===== src/rtl/serial_subtractor.sv =====
// Bit-serial N-bit subtractor (LSB first) computing a - b - bin with a registered borrow chain.
// Define SERIAL_ADDSUB_MODE_EN to add a 'mode' input selecting addition (mode=1) or subtraction.
module serial_subtractor #(
  parameter int N = 4
) (
  input  logic         clk,
  input  logic         rst_n,
  input  logic         start,
`ifdef SERIAL_ADDSUB_MODE_EN
  input  logic         mode,
`endif
  input  logic [N-1:0] a,
  input  logic [N-1:0] b,
  input  logic         bin,
  output logic [N-1:0] d,
  output logic         bout,
  output logic         busy,
  output logic         done
);

  localparam int CW = $clog2(N + 1);

  typedef enum logic [1:0] {
    S_IDLE = 2'd0,
    S_RUN  = 2'd1,
    S_DONE = 2'd2
  } state_t;

  state_t         state_q, state_d;
  logic [N-1:0]   a_sh_q, a_sh_d;
  logic [N-1:0]   b_sh_q, b_sh_d;
  logic [N-1:0]   res_q, res_d;
  logic [N-1:0]   d_q, d_d;
  logic           br_q, br_d;
  logic           bout_q, bout_d;
  logic [CW-1:0]  cnt_q, cnt_d;
`ifdef SERIAL_ADDSUB_MODE_EN
  logic           mode_q, mode_d;
`endif

  logic a0, b0, x_bit, br_next;

  always_comb begin
    a0    = a_sh_q[0];
    b0    = b_sh_q[0];
    x_bit = a0 ^ b0 ^ br_q;
`ifdef SERIAL_ADDSUB_MODE_EN
    if (mode_q) begin
      br_next = (a0 & b0) | (br_q & (a0 ^ b0));
    end else begin
      br_next = (~a0 & b0) | (~(a0 ^ b0) & br_q);
    end
`else
    br_next = (~a0 & b0) | (~(a0 ^ b0) & br_q);
`endif
  end

  always_comb begin
    state_d = state_q;
    a_sh_d  = a_sh_q;
    b_sh_d  = b_sh_q;
    res_d   = res_q;
    d_d     = d_q;
    br_d    = br_q;
    bout_d  = bout_q;
    cnt_d   = cnt_q;
`ifdef SERIAL_ADDSUB_MODE_EN
    mode_d  = mode_q;
`endif

    unique case (state_q)
      S_IDLE: begin
        if (start) begin
          a_sh_d  = a;
          b_sh_d  = b;
          br_d    = bin;
          cnt_d   = '0;
`ifdef SERIAL_ADDSUB_MODE_EN
          mode_d  = mode;
`endif
          state_d = S_RUN;
        end
      end
      S_RUN: begin
        br_d          = br_next;
        res_d         = res_q >> 1;
        res_d[N-1]    = x_bit;
        a_sh_d        = a_sh_q >> 1;
        b_sh_d        = b_sh_q >> 1;
        cnt_d         = cnt_q + CW'(1);
        // Final bit: publish the completed word so d/bout stay stable through IDLE.
        if (cnt_q == CW'(N - 1)) begin
          d_d     = res_d;
          bout_d  = br_next;
          state_d = S_DONE;
        end
      end
      S_DONE: begin
        state_d = S_IDLE;
      end
      default: begin
        state_d = S_IDLE;
      end
    endcase
  end

  always_ff @(posedge clk or negedge rst_n) begin
    if (!rst_n) begin
      state_q <= S_IDLE;
      a_sh_q  <= '0;
      b_sh_q  <= '0;
      res_q   <= '0;
      d_q     <= '0;
      br_q    <= 1'b0;
      bout_q  <= 1'b0;
      cnt_q   <= '0;
`ifdef SERIAL_ADDSUB_MODE_EN
      mode_q  <= 1'b0;
`endif
    end else begin
      state_q <= state_d;
      a_sh_q  <= a_sh_d;
      b_sh_q  <= b_sh_d;
      res_q   <= res_d;
      d_q     <= d_d;
      br_q    <= br_d;
      bout_q  <= bout_d;
      cnt_q   <= cnt_d;
`ifdef SERIAL_ADDSUB_MODE_EN
      mode_q  <= mode_d;
`endif
    end
  end

  assign d    = d_q;
  assign bout = bout_q;
  assign busy = (state_q != S_IDLE);
  assign done = (state_q == S_DONE);

endmodule


===== config.mk =====
export PLATFORM = asap7
export DESIGN_NAME = serial_subtractor
export DESIGN_NICKNAME = d
export VERILOG_FILES = /design/src/rtl/serial_subtractor.sv
export SDC_FILE = /design/constraint.sdc
export NUM_CORES = 1
export LEC_CHECK = 0
export BUFFER_PORTS_ARGS = -buffer_cell BUFx2_ASAP7_75t_R
export CORE_MARGIN = 3
export CORE_UTILIZATION = 50
export CORNER = BC
export DETAILED_ROUTE_END_ITERATION = 7
export PLACE_DENSITY = 0.73
export SLEW_MARGIN = 20
export SYNTH_ARGS = -nofsm -noshare
export SYNTH_HDL_FRONTEND = slang
export SYNTH_SLANG_ARGS = --single-unit

===== constraint.sdc =====
# times in ps, capacitances in fF
create_clock -name clk -period 140 [get_ports clk]
set_input_delay 7 -clock clk [delete_from_list [all_inputs] [get_ports clk]]
set_output_delay 7 -clock clk [all_outputs]
set_load 2 [all_outputs]

==> impl_summary.md, run 1 <==
Outcome
The flow ran to the end, but the final reports show violations. The checks that failed: setup timing.

Synth
Synthesis instantiated 23 different standard cells from the library. In this run the cell area of the synthesized design comes to 15.9 um^2. The flip-flop and latch count after synthesis is 22. The instance count of the mapped netlist is around 110. For this run, the number of Yosys warnings is 1.

The portion of the post-synthesis area used by sequential elements is 52.5%. In this run the mean area of a mapped cell was between 0.1 and 0.15 um^2.

Power and ir drop
The cell area power density is about 63000 mW/mm^2. Summed over all cells, the static leakage comes to about 11 nW. The design draws approximately 1.4 mW. The worst-case IR drop observed on VDD is between 20000 and 30000 uV.

Setup path
The number of cells on the critical path is 4. The type of the worst setup path is flip-flop to primary output. Together, buffers and inverters on the worst path number 3. The largest individual stage delay along the critical path comes from the cell DFFASRHQNx1. The arrival time reported for the critical path endpoint is approximately 140 ps. The critical path capture point is busy. Tracing the worst setup path back leads to its startpoint at state_q[1]. Traced cell by cell, the critical path runs through BUFx3 > AND2x4 > INVx2 > BUFx6f.

The kind of cell with the highest combined delay along the critical path is flip-flops. The internal reg-to-reg setup slack is -6 ps. The largest single stage delay on the critical path is 52 ps. Measured in cells, the most critical reg-to-reg path has a length of 5.

The largest fanout on the critical path is 5. The nature of the critical path endpoint is a primary output. The worst setup path is launched from a flip-flop. In this run the critical register-to-register path is launched from state_q[1]. The critical path data required time is 133 ps. The worst register-to-register path ends at res_q[3].

Route
After detailed routing, the average wire length per cell comes to roughly 1.6 um. The routed layout has around 1200 vias. The detail-routed via count per cell is about 5.5.

The first detailed-routing pass ran for 3 iterations. After the first detailed-routing iteration, the DRC count stood at 24. Once detail routing completed, the nets flagged for antenna violations numbered 0. The overall routed net length is 356 um.

In the routed design, unresolved DRC markers number 0.

Floorplanning
The die is approximately 12 um tall. The area of the core region is about 29 um^2. Once the floorplan was initialized, standard cells occupied a little under three fifths of the core. During I/O placement, the number of pins put on the boundary was 19. The total number of placement rows is 19.

The area of the die is between 100 and 150 um^2. The die is 11.6 um wide.

Clock network
The maximum level of the CTS H-tree is 1. In this run the deepest clock path goes through 2 buffers. The number of buffers inserted during clock tree synthesis is 3. The clock transition at the registers of the reported paths is around 27 ps. CTS placed an instance of BUFx2 at the clock tree root.

Clock latency on the worst-skew pair, taken at its later pin, is roughly 35 ps. TritonCTS built the clock tree. The tree built by TritonCTS fans out to 22 sinks.

Worst hold path
The tightest min-delay check is of the primary input to asynchronous set/reset pin type.

Layout
The number of antenna diodes is 0. The net count of the finished layout is roughly 190. After routing the design area is roughly 22 um^2. The filler cell count in the final layout is 162. Summing all flip-flop and latch instances after layout gives roughly 8.3 um^2.

The synthesis-to-layout area growth is 39.0%. The area of the multi-input gates is 6.27 um^2. The fraction of final layout cells sized beyond drive strength 1 is approximately 44%.

Place
The standard cell area after detailed placement is around 20 um^2. The HPWL after detailed placement is around 250 um. The number of input and output port buffers inserted is 18. The placement-stage worst setup slack is -2.82 ps.

The weighted congestion at the end of routability-driven global placement is between 0.4 and 0.5.

Timing
Setup slack on the critical path of the routed design comes to -10.0 ps. The final setup violation count is 12. Across the routed clock network, the largest skew measured is roughly 3.1 ps.

The routed design could run at a clock period as short as ~150 ps. The measured slew at the worst slew-check pin is between 70 and 80 ps. Setup repair after global routing could not meet its margin everywhere.

The relative slew slack is 77.8%. The final count of hold timing violations is 0. For this run, the top clock speed supported by timing is 6670 MHz. After layout, the worst path uses 107% of the clock period. The total count of max-transition violations in the final report is 0.

Global routing
The via count of the first global-routing pass came to around 1200. The global-route usage over all layers is approximately 3.2%. The maximum number of pins on one net before global-route repair is 23. The total overflow left after global routing is 0. The global-route wire length before repair is roughly 560 um.

Run
Across the run, the number of max-cap violations was 0.
## power by group
part	internal (mW)	total (mW)	switching (mW)
combinational	0.442	0.806	0.364
clock	0.0295	0.0968	0.0674
sequential	0.396	0.481	0.0851
## per-layer routing
metal / track usage (%) / up-vias / wire length (um) / part of all wire (%)
M7: 0 / - / 0 / 0
M6: 0 / 0 / 0 / 0
M5: 1.06 / 0 / 13 / 3.7
M4: 2.11 / 8 / 48 / 13
M3: 6.30 / 62 / 178 / 50
M2: 6.11 / 642 / 115 / 32
M1: - / 473 / - / -
## final cells by class
cell class              instances  area share (%)
clock buffers                   3           0.991
tie cells                      22            4.36
inverters                      20            4.29
multi-input cells              61            28.4
well taps                      38            5.02
flip-flops and latches         22            37.8
repair buffers                 50            19.2
## cell families (layout without fill, tap and decap cells)
family	after synthesis	in the layout	synth area share, %
buf+inv	24	73	8.82
fa+ha+maj	1	1	1.29
compound gates	33	33	22.2
other cells	1	22	0.275
flops	22	22	52.5
simple gates	26	27	14.9
## worst register-to-register path: cells and delay by family, from the launching register on
kind | cells | stage delay [ps]
simple gates | 2 | 30
flops | 1 | 52
compound gates | 1 | 12
buf+inv | 2 | 41
## state kept, by name, indices dropped and copies added (netlist names)
register  cells
a_sh_q        4
b_sh_q        4
bout          1
br_q          1
cnt_q         3
d             4
res_q         3
state_q       2
## synthesized netlist by cell type
| cell | number | area (um^2) |
|---|---|---|
| AND2x2 | 3 | 0.262 |
| AND3x1 | 6 | 0.525 |
| AND4x2 | 1 | 0.117 |
| AO21x1 | 6 | 0.525 |
| AO21x2 | 1 | 0.102 |
| AO22x1 | 1 | 0.131 |
| AO32x1 | 2 | 0.233 |
| AOI21x1 | 7 | 0.816 |
| BUFx3 | 1 | 0.0875 |
| BUFx4f | 1 | 0.117 |
| BUFx6f | 2 | 0.292 |
| DFFASRHQNx1 | 22 | 8.34 |
| FAx1 | 1 | 0.204 |
| INVx1 | 19 | 0.831 |
| INVx3 | 1 | 0.0729 |
| NAND2x1 | 4 | 0.350 |
| NOR2x1 | 6 | 0.525 |
| NOR2x2 | 1 | 0.146 |
| OA211x2 | 5 | 0.583 |
| OA21x2 | 10 | 1.02 |
| OAI21x1 | 1 | 0.117 |
| OR3x1 | 5 | 0.437 |
| TIEHIx1 | 1 | 0.0437 |
## layout by cell type (no fill, tap or decap)
cell,n
OA21x2,10
NAND2x1,4
INVx1,17
OR3x1,5
INVx2,2
AOI21x1,7
AND2x2,2
AND4x2,2
BUFx2,31
BUFx3,17
TIEHIx1,22
DFFASRHQNx1,22
OAI21x1,1
AO21x2,1
AND3x1,6
NOR2x1,6
OA211x2,5
AO21x1,6
INVx4,1
AND2x4,1
FAx1,1
BUFx4f,1
BUFx6f,4
AO22x1,1
NOR2x2,1
AO32x1,2
## how the worst min path moves through the flow
stage | endpoint | from | cells after the start
6_report | res_q[1] | rst_n | 3
5_1_grt | d[1] | rst_n | 3
4_1_cts | d[1] | rst_n | 3
3_5_place_dp | d[1] | rst_n | 1
3_3_place_gp | d[0] | rst_n | 1
2_1_floorplan | a_sh_q[0] | rst_n | 0
## what timing repair did
action	in CTS	in global routing
gates resized for setup	7	5
setup buffers	3	4
pin swaps	0	12
hold endpoints to repair	29	0
endpoints found under the setup margin	14	20
cloned	1	0
hold buffers	12	0
## stage by stage
step / TNS (ps) / hold WS [ps] / cells / util, %
CTS: -40.8 / 2.50 / 212 / 75.5
finish: -47.4 / 0.527 / 216 / 77.4
floorplan: -52.3 / -9.90 / 128 / -
global route: -115 / 2.85 / 216 / 77.4
detailed placement: -11.0 / 18.8 / 193 / 69.6
global placement: -4.66 / 18.5 / 193 / 69.6
(Power assumes the default switching activity.)
==> inputs of run 2 (changes only) <==
--- a/config.mk
+++ b/config.mk
@@ -5,12 +5,13 @@
 export SDC_FILE = /design/constraint.sdc
 export NUM_CORES = 1
 export LEC_CHECK = 0
+export ABC_CLOCK_PERIOD_IN_PS = 150
 export BUFFER_PORTS_ARGS = -buffer_cell BUFx2_ASAP7_75t_R
 export CORE_MARGIN = 3
 export CORE_UTILIZATION = 50
 export CORNER = BC
 export DETAILED_ROUTE_END_ITERATION = 7
-export PLACE_DENSITY = 0.73
+export PLACE_DENSITY = 0.7
 export SLEW_MARGIN = 20
 export SYNTH_ARGS = -nofsm -noshare
 export SYNTH_HDL_FRONTEND = slang
==> constraint.sdc (replaced) <==
# times in ps, capacitances in fF
create_clock -name clk -period 150 [get_ports clk]
set_input_delay 7.5 -clock clk [delete_from_list [all_inputs] [get_ports clk]]
set_output_delay 7.5 -clock clk [all_outputs]
set_load 5 [all_outputs]
==> run 2 against run 1 <==
  * The run ends with hold timing, setup timing unresolved
  * Clock skew fell by 0.60 ps
  * Flip-flop and latch count stayed put
  * Setup slack improved by 5.0 ps
  * Combinational power is 7.6% lower
  * Clock power is 27% higher
  * First-iteration DRC count is 38% lower
  * Final area down 1.3%
  * Via count down 2.0%
  * Final cell count down 1.9%
  * Critical path type is now flip-flop to flip-flop
  * Critical endpoint is now a_sh_q[0]
  * Largest power group unchanged
  * Highest routed layer unchanged
==> impl_summary.md, run 2 (synthesis results as in run 1) <==
Outcome
The flow ran to the end, but the final reports show violations. The checks that failed: hold timing, setup timing.

Route
In the routed design, unresolved DRC markers number 0. The vias after detailed routing is about 1200. The detailed router put a total of ~110 um of wire on M2. The sum of M4 wire segment lengths after detailed routing is between 30 and 40 um. In the routed layout, each cell is associated on average with a via count of around 5.5. The final routed wire length divided by cell count is between 1.5 and 2 um. The number of antenna-violating nets in the routed design is 0.

The iteration-0 DRC count of the detailed router is 15. After detailed routing, the M3 layer carries approximately 170 um of wire. The overall routed net length is approximately 340 um.

The count of TritonRoute iterations in the first routing pass is 2.

Power and ir drop
In this run the power spent charging and discharging nets is slightly above 0.5 mW. In this run switching power makes up just under 40% of total power. The total design power is approximately 1.3 mW. The share of power burned in registers is about 34%. Per report_power, the combinational group accounts for approximately 56% of the total.

Cell internal power was estimated by the tool at around 0.81 mW. The cell area power density is 60700 mW/mm^2. Across the VDD grid, the largest voltage drop is approximately 26000 uV. The part of the total power dissipated in the clock network is a little under a tenth. Summed over all cells, the static leakage comes to approximately 11 nW.

Floorplanning
The area of the core region is roughly 29 um^2. In this run the count of I/O pins placed on the die edge is 19. In this run the vertical extent of the chip is between 10 and 15 um. The starting density of the core is between 50% and 60%. Row generation in the floorplan step produced 19 rows. The area of the die is roughly 140 um^2. In this run the horizontal extent of the chip is around 12 um.

Clock network
The CTS root buffer is BUFx2. The clock tree buffer depth is 2. At the later pin of the worst-skew pair, clock insertion delay measures approximately 35 ps.

The TritonCTS clock tree is built. The maximum level of the CTS H-tree is 1. TritonCTS created 3 clock buffers. Clock-pin slew was measured on the worst setup and hold paths at approximately 27 ps. The clock net in this run drives a total of 22 sinks.

Timing
The relative slew slack is 77.6%. The final count of hold timing violations is 1. The total count of max-transition violations in the final report is 0. Setup repair after global routing could not meet its margin everywhere. At the pin with the least slew margin, the transition time is 71.7 ps. Derived from the worst setup path, the maximum achievable clock frequency is ~6400 MHz. Hold timing on the final database bottoms out at a slack of -0.0396 ps. Between clock sinks in the finished design, the worst skew comes to about 2.5 ps. Setup violations remaining at the end of the flow were counted as 3. The final critical path time including I/O delays and setup is 155 ps. The worst path uses 103% of the clock period.

The minimum setup slack in the final design is -5.07 ps.

Place
The placement-stage worst setup slack is 3.84 ps. The number of input and output port buffers inserted is 18. The weighted congestion at the end of routability-driven global placement is ~0.47. The HPWL after detailed placement is about 240 um. The number of instances in the placed design is 187. The standard cell area after detailed placement is about 19 um^2.

Run
The max-cap check violation count is 0.

Global routing
The global-route usage over all layers is between 2 and 3%. The via count of the first global-routing pass is ~1100. The sum of overflow across all layers after global routing is 0. Entering global routing, the biggest net connects 23 pins. The first global-routing pass estimated 522 um of wire.

Setup path
At the worst endpoint, the required time is approximately 170 ps. The most critical setup path has its startpoint at state_q[0]. The worst setup path is captured at a flip-flop. The type of the worst setup path is flip-flop to flip-flop. The worst flop-to-flop path endpoint is a_sh_q[0]. The critical path ends at a_sh_q[0].

The startpoint identified for the worst register-to-register timing path is state_q[0]. The critical path startpoint category is a flip-flop. The number of cells on the worst reg-to-reg path is 5. Of all nets on the critical path, the largest fanout is 8. The setup check on the worst reg-to-reg path leaves a slack of -5 ps. The arrival time reported for the critical path endpoint is between 150 and 200 ps.

Worst hold path
The path class of the tightest hold or removal check is primary input to asynchronous set/reset pin.

Layout
The net count of the finished layout is 188. The fraction of final layout cells sized beyond drive strength 1 is 42.0%. Leaving out fill and tap cells, the most frequent cells in the layout are 32 x BUFx2, 22 x DFFASRHQNx1, 22 x TIEHIx1.

The number of antenna diodes is 0. The final instance count without filler cells is 212. The synthesis-to-layout area growth is 37.3%. The area of all placed cells without fillers is ~22 um^2. Leaving out fill and tap cells, the most frequent cell in the layout is BUFx2.
[run 2: cell types whose count changed in the layout (fill, tap and decap cells not counted)]
cell,before,now
AND4x2,2,1
BUFx4f,1,0
INVx3,0,1
BUFx2,31,32
INVx4,1,0
BUFx8,0,1
AND4x1,0,1
BUFx6f,4,5
BUFx3,17,11
[run 2: power by group through the flow]
| stage | logic (mW) | registers [mW] | clock network (mW) |
|---|---|---|---|
| 2_1_floorplan | 0.551 | 0.456 | 0 |
| 3_3_place_gp | 0.654 | 0.456 | 0 |
| 3_5_place_dp | 0.661 | 0.459 | 0 |
| 4_1_cts | 0.718 | 0.453 | 0.125 |
| 5_1_grt | 0.781 | 0.460 | 0.130 |
| 6_report | 0.745 | 0.454 | 0.123 |
[run 2: routing by layer]
metal / global-route usage [%] / up-vias / share of wire (%)
M7: 0 / - / 0
M6: 0 / 0 / 0
M5: 1.53 / 0 / 7.1
M4: 1.64 / 19 / 10
M3: 5.86 / 58 / 49
M2: 5.39 / 619 / 33
M1: - / 465 / -
[run 2: per-stage QoR]
stage               utilization (%)  TNS (ps)
global route                   76.4     -38.5
detailed placement             68.0         0
CTS                            74.9     -13.7
global placement               68.0         0
floorplan                         -         0
finish                         76.4     -9.21
[run 2: worst min path at each step]
| stage | to | slack [ps] | cells past startpoint |
|---|---|---|---|
| 2_1_floorplan | a_sh_q[0] | -9 | 0 |
| 3_5_place_dp | d[3] | 19 | 1 |
| 4_1_cts | d[3] | 1 | 3 |
| 3_3_place_gp | d[2] | 19 | 1 |
| 6_report | d[2] | -0.04 | 3 |
| 5_1_grt | d[2] | 1 | 3 |
[run 2: area by class of cell]
type                            instances  area, um^2
Fill cell                             147        6.74
Timing Repair Buffer                   45        3.81
Tie cell                               22       0.962
Multi-Input combinational cell         61        6.25
Tap cell                               38        1.11
Sequential cell                        22        8.34
Clock buffer                            4       0.394
Inverter                               20       0.933
[run 2: worst max-delay path, stage by stage (launching register included)]
cell and delay [ps]:
DFFASRHQNx1 54, BUFx6f 21, BUFx6f 13, OR3x1 17, OA211x2 26, AOI21x1 9
[run 2: timing repair]
item	4_1_cts	5_1_grt
setup endpoints to repair	4	15
resized for setup	10	3
hold buffers	13	0
cloned	0	1
hold endpoints to repair	29	0
setup buffers	4	3
pin swaps	4	4
==> inputs of run 3 (changes only) <==
--- a/config.mk
+++ b/config.mk
@@ -5,7 +5,7 @@
 export SDC_FILE = /design/constraint.sdc
 export NUM_CORES = 1
 export LEC_CHECK = 0
-export ABC_CLOCK_PERIOD_IN_PS = 150
+export ABC_CLOCK_PERIOD_IN_PS = 145
 export BUFFER_PORTS_ARGS = -buffer_cell BUFx2_ASAP7_75t_R
 export CORE_MARGIN = 3
 export CORE_UTILIZATION = 50
==> constraint.sdc (replaced) <==
# times in ps, capacitances in fF
create_clock -name clk -period 145 [get_ports clk]
set_input_delay 7.25 -clock clk [delete_from_list [all_inputs] [get_ports clk]]
set_output_delay 7.25 -clock clk [all_outputs]
set_load 5 [all_outputs]
==> run 3 against run 2 <==
  * The flow finishes with violations (setup timing)
  * Final area up 1.2%
  * Critical path type is now flip-flop to primary output
  * Core utilization up 0.92 points
  * Count of clock-buffer cells in the layout unchanged
  * Critical path depth down 1
  * First-iteration DRC count up 53%
  * Non-clock buffer count up 3
  * Flip-flop and latch count unchanged
  * Clock power up 4%
==> impl_summary.md, run 3 (synthesis results as in run 1) <==
Worst hold path
The worst hold path terminates at a_sh_q[3]. The worst min-delay path class is primary input to flip-flop. Along the worst hold path, the cell count comes to 3. The hold path startpoint is start.

Route
The remaining design rule violation count is 0. The iteration-0 DRC count of the detailed router is 23. The number of antenna-violating nets in the routed design is 0. The final routed wire length divided by cell count is roughly 1.6 um. The detail-routed via count per cell is between 5 and 6. The first TritonRoute pass finished after 2 iterations.

Summed over all layers, the routed wires come to about 340 um. The final route contains 1197 vias.

Layout
The final instance count without filler cells is ~220. After routing the design area is approximately 22 um^2. The filler cell count in the final layout is around 150.

Leaving out fill and tap cells, the most frequent cell in the layout is BUFx2. At the end of the flow, the number of nets in the layout was 191. The synthesis-to-layout area growth is 38.9%. The fraction of final layout cells sized beyond drive strength 1 is between 40% and 50%. The repair_antennas step left the layout with diodes totalling 0. Leaving out fill and tap cells, the most frequent cells in the layout are 33 x BUFx2, 22 x DFFASRHQNx1, 22 x TIEHIx1.

Setup path
Traced cell by cell, the critical path runs through BUFx6f > AND2x4 > INVx2 > BUFx6f. The type of the worst setup path is flip-flop to primary output. The worst setup path is launched from a flip-flop. In this design, the stage delay of the slowest critical-path cell is between 50 and 60 ps. The number of buffers and inverters on the critical path is 3. The cell class contributing the biggest share of worst-path delay is flip-flops. The worst register-to-register path ends at b_sh_q[0].

The number of cells on the critical path is 4. The slowest cell on the critical path is DFFASRHQNx1. The most prevalent standard cell on the critical path is BUFx6f. The depth of the worst register-to-register path is 5. The critical path data required time is around 140 ps.

In this run the worst path has a maximum fanout of 6. STA classifies the critical path endpoint as a primary output. STA puts the critical path data arrival time at between 100 and 150 ps. The startpoint of the most critical register-to-register path is state_q[0]. In this run the register-to-register setup slack is -10 ps.

Outcome
The final reports fail on setup timing. The run finished, with violations left.

Global routing
The via count of the first global-routing pass was between 1000 and 1500. For this run the aggregate overflow at the end of global routing stands at 0. Entering global routing, the biggest net connects 23 pins. Global routing consumed, over all layers together, under 10% of the routing resources. The first global-routing pass estimated between 500 and 600 um of wire.

Timing
Setup repair after global routing could not meet its margin everywhere. The total count of max-transition violations in the final report is 0. The relative slew slack is a little under 80%. Counting I/O delays and the setup requirement, the final critical path takes about 160 ps. At the pin with the least slew margin, the transition time is roughly 70 ps. The final count of hold timing violations came to 0. The final cycle utilization of the critical path is 107%. The final clock skew is about 2.6 ps.

After layout, the worst setup slack is -10.7 ps. Derived from the worst setup path, the maximum achievable clock frequency is approximately 6400 MHz. The final setup violation count is 8.

Floorplanning
The floorplan step set the die height to about 12 um. The total number of placement rows is 19. For this design the top-level I/O count stands at 19.

The starting density of the core is a little under three fifths. The floorplan step defined a die boundary enclosing roughly 140 um^2. The area of the core region is ~29 um^2. The die extent in x is roughly 12 um.

Clock network
The maximum level of the CTS H-tree is 1. The number of sinks on the clock net is 22. TritonCTS built the clock tree. In this run the deepest clock path goes through 2 buffers. The number of buffers inserted during clock tree synthesis is 3. The clock reaches the later pin of the worst-skew pair after about 35 ps. The CTS root buffer is BUFx2. The clock transition at the registers of the reported paths is between 20 and 30 ps.

Power and ir drop
The worst-case IR drop observed on VDD is 30400 uV. Dividing total power by cell area gives a power density of between 60000 and 70000 mW/mm^2. For this design the static power due to leakage is between 10 and 15 nW.

Run
The tool flagged a number of max-cap violations equal to 0.

Place
Counting tap cells, the placed design contains a total of ~190 instances. The weighted congestion at the end of routability-driven global placement is approximately 0.47. The standard cell area after detailed placement is about 20 um^2. The placement-stage worst setup slack is -2.50 ps. After legalization and detailed placement, the total HPWL measured between 200 and 250 um. In this run the tool buffered the top-level ports with 18 buffer cells.
## run 3: cell types whose count changed in the layout (fill, tap and decap cells not counted), sizes merged
cell,delta
BUF,+3
## run 3: worst max-delay path by stage
stage	start	end	slack (ps)
CTS	state_q[0]	busy	-10
global placement	state_q[1]	b_sh_q[2]	-0.8
floorplan	state_q[0]	bout	-2
finish	state_q[0]	busy	-11
global route	state_q[0]	busy	-15
detailed placement	state_q[1]	b_sh_q[1]	-3
## run 3: routing by layer
metal / GRT usage, % / up-vias / wire length [um]
M1: - / 470 / -
M2: 6.13 / 634 / 118
M3: 5.93 / 75 / 161
M4: 1.75 / 18 / 40
M5: 1.56 / 0 / 21
M6: 0 / 0 / 0
M7: 0 / - / 0
## run 3: cell type report
class	count	area, um^2	area share [%]
inverters	20	0.933	4.23
repair buffers	48	3.99	18.1
tie cells	22	0.962	4.36
flip-flops and latches	22	8.34	37.8
clock buffers	4	0.394	1.78
well taps	38	1.11	5.02
multi-input cells	61	6.33	28.7
## run 3: what timing repair did
item / 4_1_cts / 5_1_grt
setup buffers: 4 / 2
hold endpoints to repair: 29 / 1
hold buffers: 12 / 1
gates resized for setup: 11 / 3
gates cloned: 2 / 0
pin swaps: 4 / 4
endpoints found under the setup margin: 12 / 16
## run 3: per-stage QoR
stage / power [mW] / hold slack [ps] / utilization, % / TNS, ps
after floorplan: 1.04 / -9.65 / - / -9.82
after global placement: 1.17 / 18.8 / 69.0 / -1.18
after detailed placement: 1.18 / 18.8 / 69.0 / -11.1
after CTS: 1.36 / 0.552 / 76.0 / -38.7
after global routing: 1.43 / 3.24 / 77.3 / -68.8
final: 1.38 / 2.59 / 77.3 / -40.5
## run 3: tightest hold or removal path, cell delays in order
cell and delay (ps):
BUFx2 11, BUFx2 17, AO32x1 18
## run 3: where the power goes
group	internal, mW	switching [mW]
registers	0.382	0.0840
clock network	0.0592	0.0691
logic	0.410	0.376
